File: src/rtl/vga_timing_pkg.sv
// Shared 640x480@60 raster constants, sync polarity and TinyVGA PMOD packing.
// Imported by the timing generator and by the pattern tops downstream.
package vga_timing_pkg;

    localparam int VGA_H_DISPLAY = 640;
    localparam int VGA_H_FRONT   = 16;
    localparam int VGA_H_SYNC    = 96;
    localparam int VGA_H_BACK    = 48;
    localparam int VGA_H_TOTAL   = VGA_H_DISPLAY + VGA_H_FRONT
                                 + VGA_H_SYNC + VGA_H_BACK;

    localparam int VGA_V_DISPLAY = 480;
    localparam int VGA_V_FRONT   = 10;
    localparam int VGA_V_SYNC    = 2;
    localparam int VGA_V_BACK    = 33;
    localparam int VGA_V_TOTAL   = VGA_V_DISPLAY + VGA_V_FRONT
                                 + VGA_V_SYNC + VGA_V_BACK;

    localparam logic VGA_SYNC_ACT = 1'b0;

    localparam int POS_W   = 10;
    localparam int POS_MAX = 1 << POS_W;

    // TinyVGA PMOD pin order, MSB first: {hsync,B0,G0,R0,vsync,B1,G1,R1}
    typedef struct packed {
        logic hsync;
        logic b0;
        logic g0;
        logic r0;
        logic vsync;
        logic b1;
        logic g1;
        logic r1;
    } pmod_t;

    localparam int PMOD_R1    = 0;
    localparam int PMOD_G1    = 1;
    localparam int PMOD_B1    = 2;
    localparam int PMOD_VSYNC = 3;
    localparam int PMOD_R0    = 4;
    localparam int PMOD_G0    = 5;
    localparam int PMOD_B0    = 6;
    localparam int PMOD_HSYNC = 7;

    function automatic pmod_t pmod_pack(
        input logic       hs,
        input logic       vs,
        input logic [1:0] r,
        input logic [1:0] g,
        input logic [1:0] b
    );
        pmod_t p;
        p.hsync = hs;
        p.b0    = b[0];
        p.g0    = g[0];
        p.r0    = r[0];
        p.vsync = vs;
        p.b1    = b[1];
        p.g1    = g[1];
        p.r1    = r[1];
        return p;
    endfunction

    function automatic logic in_window(
        input logic [POS_W-1:0] pos,
        input int               lo,
        input int               hi
    );
        return (int'(pos) >= lo) && (int'(pos) < hi);
    endfunction

endpackage

File: src/rtl/vga_wrap_counter.sv
// Modulo-MAX counter with enable, exposing both current and next count.
// wrap_o is combinational: high on the enabled step that returns to zero.
module vga_wrap_counter
    import vga_timing_pkg::*;
#(
    parameter int MAX   = VGA_H_TOTAL,
    parameter int WIDTH = POS_W
) (
    input  logic             clk,
    input  logic             reset,
    input  logic             en_i,
    output logic [WIDTH-1:0] count_o,
    output logic [WIDTH-1:0] count_d_o,
    output logic             wrap_o
);

    localparam logic [WIDTH-1:0] LAST = WIDTH'(MAX - 1);

    logic [WIDTH-1:0] count_q;
    logic [WIDTH-1:0] count_d;

    always_comb begin
        wrap_o  = en_i && (count_q == LAST);
        count_d = count_q;
        if (en_i) begin
            count_d = wrap_o ? '0 : count_q + WIDTH'(1);
        end
    end

    always_ff @(posedge clk or posedge reset) begin
        if (reset) begin
            count_q <= '0;
        end else begin
            count_q <= count_d;
        end
    end

    assign count_o   = count_q;
    assign count_d_o = count_d;

endmodule

File: src/rtl/vga_sync_timing.sv
// Raster timing stage: chained h/v counters plus registered sync, blanking
// and line/frame strobes decoded from next-state counters (zero skew).
module vga_sync_timing
    import vga_timing_pkg::*;
#(
    parameter int   H_DISPLAY = VGA_H_DISPLAY,
    parameter int   H_FRONT   = VGA_H_FRONT,
    parameter int   H_SYNC    = VGA_H_SYNC,
    parameter int   H_BACK    = VGA_H_BACK,
    parameter int   V_DISPLAY = VGA_V_DISPLAY,
    parameter int   V_FRONT   = VGA_V_FRONT,
    parameter int   V_SYNC    = VGA_V_SYNC,
    parameter int   V_BACK    = VGA_V_BACK,
    parameter logic SYNC_ACT  = VGA_SYNC_ACT
) (
    input  logic             clk,
    input  logic             reset,
    input  logic             tick_en,
    output logic             hsync,
    output logic             vsync,
    output logic             display_on,
    output logic [POS_W-1:0] hpos,
    output logic [POS_W-1:0] vpos,
    output logic             line_start,
    output logic             frame_start,
    output logic [7:0]       frame_count
);

    localparam int H_TOTAL = H_DISPLAY + H_FRONT + H_SYNC + H_BACK;
    localparam int V_TOTAL = V_DISPLAY + V_FRONT + V_SYNC + V_BACK;

    localparam int HS_LO = H_DISPLAY + H_FRONT;
    localparam int HS_HI = H_DISPLAY + H_FRONT + H_SYNC;
    localparam int VS_LO = V_DISPLAY + V_FRONT;
    localparam int VS_HI = V_DISPLAY + V_FRONT + V_SYNC;

    if (H_TOTAL > POS_MAX || V_TOTAL > POS_MAX) begin : g_size_check
        $error("vga_sync_timing: H_TOTAL/V_TOTAL exceed counter range");
    end

    logic [POS_W-1:0] h_count;
    logic [POS_W-1:0] h_next;
    logic             h_wrap;
    logic [POS_W-1:0] v_count;
    logic [POS_W-1:0] v_next;
    logic             v_wrap;

    vga_wrap_counter #(
        .MAX   (H_TOTAL),
        .WIDTH (POS_W)
    ) u_hcnt (
        .clk       (clk),
        .reset     (reset),
        .en_i      (tick_en),
        .count_o   (h_count),
        .count_d_o (h_next),
        .wrap_o    (h_wrap)
    );

    vga_wrap_counter #(
        .MAX   (V_TOTAL),
        .WIDTH (POS_W)
    ) u_vcnt (
        .clk       (clk),
        .reset     (reset),
        .en_i      (h_wrap),
        .count_o   (v_count),
        .count_d_o (v_next),
        .wrap_o    (v_wrap)
    );

    logic       hsync_q, hsync_d;
    logic       vsync_q, vsync_d;
    logic       de_q, de_d;
    logic       ls_q, ls_d;
    logic       fs_q, fs_d;
    logic [7:0] fc_q, fc_d;

    // Strobes are single-tick: they drop whenever tick_en is low.
    always_comb begin
        hsync_d = hsync_q;
        vsync_d = vsync_q;
        de_d    = de_q;
        fc_d    = fc_q;
        ls_d    = 1'b0;
        fs_d    = 1'b0;
        if (tick_en) begin
            hsync_d = in_window(h_next, HS_LO, HS_HI) ? SYNC_ACT : ~SYNC_ACT;
            vsync_d = in_window(v_next, VS_LO, VS_HI) ? SYNC_ACT : ~SYNC_ACT;
            de_d    = (int'(h_next) < H_DISPLAY) && (int'(v_next) < V_DISPLAY);
            ls_d    = h_wrap;
            fs_d    = v_wrap;
            if (v_wrap) begin
                fc_d = fc_q + 8'd1;
            end
        end
    end

    always_ff @(posedge clk or posedge reset) begin
        if (reset) begin
            hsync_q <= ~SYNC_ACT;
            vsync_q <= ~SYNC_ACT;
            de_q    <= 1'b0;
            ls_q    <= 1'b0;
            fs_q    <= 1'b0;
            fc_q    <= 8'd0;
        end else begin
            hsync_q <= hsync_d;
            vsync_q <= vsync_d;
            de_q    <= de_d;
            ls_q    <= ls_d;
            fs_q    <= fs_d;
            fc_q    <= fc_d;
        end
    end

    assign hsync       = hsync_q;
    assign vsync       = vsync_q;
    assign display_on  = de_q;
    assign hpos        = h_count;
    assign vpos        = v_count;
    assign line_start  = ls_q;
    assign frame_start = fs_q;
    assign frame_count = fc_q;

endmodule

File: config.mk
export PLATFORM = asap7
export DESIGN_NAME = vga_sync_timing
export DESIGN_NICKNAME = d
export VERILOG_FILES = /design/src/rtl/vga_timing_pkg.sv /design/src/rtl/vga_wrap_counter.sv /design/src/rtl/vga_sync_timing.sv
export SDC_FILE = /design/constraint.sdc
export NUM_CORES = 1
export LEC_CHECK = 0
export BUFFER_PORTS_ARGS = -buffer_cell BUFx2_ASAP7_75t_R
export CORE_MARGIN = 2
export CORE_UTILIZATION = 55
export CORNER = WC
export DETAILED_ROUTE_END_ITERATION = 6
export PLACE_DENSITY = 0.76
export SYNTH_ARGS = -nofsm -noshare
export SYNTH_HDL_FRONTEND = slang
export SYNTH_HIERARCHICAL = 1
export SYNTH_MINIMUM_KEEP_SIZE = 0
export SYNTH_SLANG_ARGS = --single-unit
File: constraint.sdc
# times in ps, capacitances in fF
create_clock -name clk -period 1460 [get_ports clk]
set_clock_uncertainty 5 [all_clocks]
set_input_delay 292 -clock clk [delete_from_list [all_inputs] [get_ports clk]]
set_output_delay 292 -clock clk [all_outputs]
set_load 0.5 [all_outputs]
==> results of run 1 <==
worst paths after layout:
kind	from	end	slack, ps	cells past startpoint
min	display_on	display_on	78	1
max	tick_en	frame_count[2]	645	9
max in group asynchronous	reset	hsync	1109	2
max reg2reg	u_hcnt/count_o[2]	frame_count[2]	761	9
min in group asynchronous	reset	u_vcnt/count_o[0]	238	2
min reg2reg	display_on	display_on	78	1
power breakdown:
part	total [µW]	internal, µW	switching, µW
clock network	12.1	5.27	6.77
logic	19.5	10.3	9.00
registers	24.3	20.2	3.97
total	55.8	35.8	19.7
cells by family (layout without fill, tap and decap cells):
family                    count (synthesis)  in the layout  synth area share
AOI/OAI and AO/OA                        19             19            0.0847
xor gates and xnor gates                 17             17             0.108
buffers and inverters                    48             88            0.0893
DFF                                      33             33             0.488
other                                     3             33           0.00512
and+or+nand+nor                          58             58             0.225
layout make-up:
type,count,area [µm²]
clock inverter,1,0.0729
sequential,33,12.5
multi-input combinational,94,10.7
clock buffer,7,0.612
tie,33,1.44
tap,48,1.40
inverter,45,1.98
fill,251,12.5
timing repair buffer,35,2.55
cell usage after synthesis, drive strengths merged:
cell,number
OR4,8
OR5,2
AOI22,2
XNOR2,16
OA211,2
NOR3,1
BUF,3
AOI211,1
XOR2,1
DFFASRHQN,33
NOR2,9
AO21,5
NAND2,3
AOI21,1
AND5,6
OR3,11
OAI22,1
TIEHI,3
OA21,3
INV,45
OR2,5
AND4,4
OAI21,4
AND2,9
layer usage:
layer	wire length, µm	vias up
M5	18	0
M3	235	106
M2	166	942
M6	0	0
M7	0	-
M1	-	667
M4	48	24
flip-flops by register name, indices dropped and copies added (netlist names):
signal          count
u_hcnt/count_o     10
u_vcnt/count_o     10
frame_count         8
display_on          1
frame_start         1
hsync               1
line_start          1
vsync               1
stage by stage:
step	instance area (µm²)	worst slack (ps)	util	total power [µW]
floorplan	27.0	677	-	39.2
global placement	30.6	574	0.700	44.1
detailed placement	30.6	569	0.700	44.3
CTS	31.3	652	0.715	56.1
global route	31.3	635	0.715	57.9
finish	31.3	645	0.715	55.8
cell usage in the layout, fill, tap and decap left out:
master       Yosys  routed
BUFx8            0       1
OR2x2            3       3
AOI21x1          1       1
OR5x1            2       2
AND4x1           3       3
TIEHIx1          3      33
OR3x1           11      11
XOR2x2           1       1
OA21x2           3       3
AND2x2           9       9
XNOR2x1          3       3
INVx1           44      44
OR2x4            1       1
NAND2x1          2       2
OAI21x1          4       4
AOI211x1         1       1
DFFASRHQNx1     33      33
NOR3x1           1       1
AOI22x1          2       2
OA211x2          2       2
XNOR2x2         13      13
NAND2x2          1       1
OR2x6            1       1
OR4x2            2       2
INVx2            1       1
INVx3            0       1
OAI22x1          1       1
BUFx2            1      41
NOR2x1           9       9
AND4x2           1       1
AND5x1           6       6
OR4x1            6       6
AO21x1           5       5
worst register-to-register path, stage delays in order (launching register included):
cell and delay [ps]:
DFFASRHQNx1 120, INVx1 44, AND5x1 74, AND4x1 75, AND4x2 59, AND5x1 63
AND4x1 87, NAND2x2 42, OR2x4 59, XNOR2x2 44
==> flow_metrics.py, run 1 <==
metrics = {
    "status": {
        "outcome": "finished, final reports clean",
    },
    "timing": {
        "finalCritPeriodShare": 0.558,
        "fin_crit_ps": 815,
        "fin_tns_setup_ps": 0,
        "hold-worst-slack_ps": 77.6,
        "slew_violations": 0,
        "rsz0062_at_grt": "false",
        "relSlewSlack": 0.453,
        "finalHoldViolCount": 0,
        "final-setup-viol-count": 0,
        "fmax_ghz": 1.23,
        "worstMarginPinSlew_ps": 175,
    },
    "flow_run": {
        "drv_cap": 0,
    },
    "cells_and_area": {
        "layoutNonFillerInstCount": 296,
        "drive_gt1_frac": 0.327,
        "syn2layout_area_growth_pct": 22.0,
        "final_nets": 250,
        "antennaDiodeCount": 0,
    },
    "route": {
        "drtPass1Iterations": 3,
        "vias": 1739,
        "drtIter0Drc": 32,
        "vias_per_cell": 5.88,
        "drc_errors": 0,
        "antenna_left": 0,
        "routed_wirelength_um": 470,
        "drt-wirelength-per-cell_um": 1.59,
    },
    "clocking": {
        "cts_tree": "done",
        "clk_pin_slew_ps": 47,
        "cts_buffers": 5,
        "cts_resized": 0,
        "cts_hold_buf": 0,
        "clock-sinks": 33,
        "cts_root_buf": "BUFx2",
        "htreeDepth": 2,
        "clock_latency_ps": 75,
        "postCtsSetupRepairBufs": 0,
        "clockBufferDepth": 2,
    },
    "global_routing": {
        "grt_max_degree": 14,
        "grt_pass1_vias": 1586,
        "m2_usage": 0.102,
        "grt.m3_usage": 0.101,
        "grt_use_total": 0.0503,
        "use_m4": 0.0246,
        "busiest_layer": "M2",
        "grt_pass1_wl_um": 737,
        "grt_remaining_overflow": 0,
    },
    "setup_path": {
        "arrival_ps": 855,
        "cp-start-kind": "input port",
        "crit_buf_inv": 1,
        "cp_top_family": "simple AND/OR/NAND/NOR gates",
        "worstPathRequired_ps": 1500,
        "critical_path_class": "input port to flop",
        "worstSetupEndpointType": "flop",
        "critPathSlowestCell": "AND4x1",
        "crit_fanout": 12,
        "slowest_delay_ps": 87,
        "path_cells": "BUFx2, AND5x1, AND4x1, AND4x2, AND5x1, AND4x1, NAND2x2, OR2x4, XNOR2x2",
    },
    "floorplan": {
        "ios": 36,
        "dieHeight_um": 10.8,
        "die_area_um2": 117,
        "fp-row-count": 24,
        "die_w_um": 10.8,
        "core_um2": 43.7,
        "start_util": 0.586,
    },
    "yosys": {
        "yosysWarnings": 34,
        "synth_cells": 178,
        "synth_area_leaders": "DFFASRHQNx1, XNOR2x2, INVx1",
        "syn-mean-instance-area_um2": 0.144,
        "yosysSeqAreaShare": 0.488,
        "synth_top_area_frac": 0.488,
        "synth.cell_area_um2": 25.6,
        "yosysUniqueCellTypes": 33,
        "synth-seq-cells": 33,
        "synth_area_leader_cell": "DFFASRHQNx1",
    },
    "power": {
        "leakagePower_uw": 0.326,
        "ir_drop_uv": 411,
        "power_density_nw_per_um2": 1780,
    },
    "placement": {
        "hpwlAfterDp_um": 386,
        "gp_congestion": 0.555,
        "port-buffer-count": 35,
        "dpl.cell_count": 288,
    },
    "hold_path": {
        "hp-class": "flop to flop",
    },
}
Power figures use the tool's default switching activity.
==> run 2: changes to the inputs <==
==> constraint.sdc (replaced) <==
# times in ps, capacitances in fF
create_clock -name clk -period 770 [get_ports clk]
set_clock_uncertainty 5 [all_clocks]
set_input_delay 154 -clock clk [delete_from_list [all_inputs] [get_ports clk]]
set_output_delay 154 -clock clk [all_outputs]
set_load 0.5 [all_outputs]
==> run 2 against run 1 <==
Against the previous run:
- critical path depth unchanged
- utilization fell by 0.10 points
- global-route usage up 0.13 points
- final area decreased by 0.14%
- clock power is 76% higher
- total power up 86%
- non-clock buffer count is 1 higher
- sequential power is 88% higher
- critical path type is now flop to flop
- largest cell class unchanged
==> flow_metrics.py, run 2 (same netlist as run 1, synthesis figures left out) <==
metrics = {
    "cells_and_area": {
        "multi_input_area_um2": 10.7,
        "fill_cells": 255,
        "drive_gt1_frac": 0.324,
        "final_common_cell": "INVx1",
        "final_nets": 251,
        "register_area_um2": 12.5,
        "syn2layout_area_growth_pct": 21.8,
        "layoutNonFillerInstCount": 295,
        "mostFrequentLayoutCells": "INVx1, BUFx2, DFFASRHQNx1, TIEHIx1, XNOR2x2",
        "antennaDiodeCount": 0,
    },
    "placement": {
        "hpwlAfterDp_um": 381,
        "dp_slack_ps": 64.2,
        "dpl.cell_count": 289,
        "gp_congestion": 0.548,
        "port-buffer-count": 35,
    },
    "clocking": {
        "clock_latency_ps": 74,
        "cts_buffers": 5,
        "clock-sinks": 33,
        "cts_hold_buf": 0,
        "clockBufferDepth": 2,
        "cts_root_buf": "BUFx2",
        "htreeDepth": 2,
        "cts_resized": 0,
        "postCtsSetupRepairBufs": 0,
        "cts_tree": "done",
        "clk_pin_slew_ps": 45,
    },
    "floorplan": {
        "die_area_um2": 117,
        "fp-row-count": 24,
        "die_w_um": 10.8,
        "dieHeight_um": 10.8,
        "core_um2": 43.7,
        "ios": 36,
        "start_util": 0.586,
    },
    "power": {
        "power_density_nw_per_um2": 3320,
        "power.total_uw": 104,
        "leakagePower_uw": 0.326,
        "ir_drop_uv": 794,
    },
    "timing": {
        "rsz0062_at_grt": "false",
        "fin_tns_setup_ps": 0,
        "fmax_ghz": 1.43,
        "fin_crit_ps": 698,
        "setup_slack_ps": 72.3,
        "finalHoldViolCount": 0,
        "relSlewSlack": 0.441,
        "hold-worst-slack_ps": 74.6,
        "slew_violations": 0,
        "worstMarginPinSlew_ps": 179,
        "final-setup-viol-count": 0,
        "finalCritPeriodShare": 0.906,
    },
    "status": {
        "outcome": "finished, final reports clean",
    },
    "setup_path": {
        "critical_path_class": "flop to flop",
        "worstSetupEndpointType": "flop",
        "crit_fanout": 7,
        "arrival_ps": 737,
        "cp-start-kind": "flop",
        "worstPathRequired_ps": 810,
    },
    "global_routing": {
        "grt_pass1_wl_um": 752,
        "grt_use_total": 0.0516,
        "grt_max_degree": 14,
        "grt_pass1_vias": 1581,
        "grt_remaining_overflow": 0,
    },
    "route": {
        "antenna_left": 0,
        "routed_wirelength_um": 460,
        "drc_errors": 0,
        "vias": 1719,
        "drtIter0Drc": 40,
        "drtPass1Iterations": 4,
        "vias_per_cell": 5.83,
        "drt-wirelength-per-cell_um": 1.56,
    },
    "flow_run": {
        "drv_cap": 0,
    },
    "hold_path": {
        "hp-class": "flop to flop",
    },
}
==> run 2: final timing paths <==
check,end,cells after the start,slack [ps],from
setup / recovery,frame_count[2],9,72,u_hcnt/count_o[0]
hold / removal,display_on,1,75,display_on
setup reg to reg,frame_count[2],9,72,u_hcnt/count_o[0]
hold reg to reg,display_on,1,75,display_on
max in group asynchronous,hsync,2,552,reset
min in group asynchronous,u_hcnt/count_o[0],2,103,reset
==> run 2: where the power goes <==
group          switching (µW)  internal (µW)
logic                    16.9           19.5
registers                7.26           38.4
clock network            11.8           9.44
total                    36.0           67.3
==> run 2: layout make-up <==
class / instances / area share
clock buffers: 6 / 0.0182
inverters: 45 / 0.0635
multi-input cells: 94 / 0.343
flip-flops and latches: 33 / 0.400
well taps: 48 / 0.0448
tie cells: 33 / 0.0462
repair buffers: 36 / 0.0840
==> run 2: through the flow <==
stage | instance area, µm² | utilization
after floorplan | 27.0 | -
after global placement | 30.7 | 0.701
after detailed placement | 30.7 | 0.701
after CTS | 31.2 | 0.714
after global routing | 31.2 | 0.714
final | 31.2 | 0.714
==> run 2: metal layers <==
layer  vias to the layer above  GRT usage  routed length [µm]  part of all wire
M1                         670          -                   -                 -
M2                         923      0.111                 173              0.38
M3                          98     0.0990                 222              0.48
M4                          28     0.0246                  44             0.096
M5                           0     0.0177                  20             0.043
M6                           0          0                   0                 0
M7                           -          0                   0                 0
==> run 2: critical path: stages, from the launching register on <==
cell and delay, ps:
DFFASRHQNx1 122, NOR2x1 37, AND5x1 76, AND4x1 75, AND4x2 59, AND5x1 62, AND4x1 87, NAND2x2 41
OR2x4 58, XNOR2x2 44
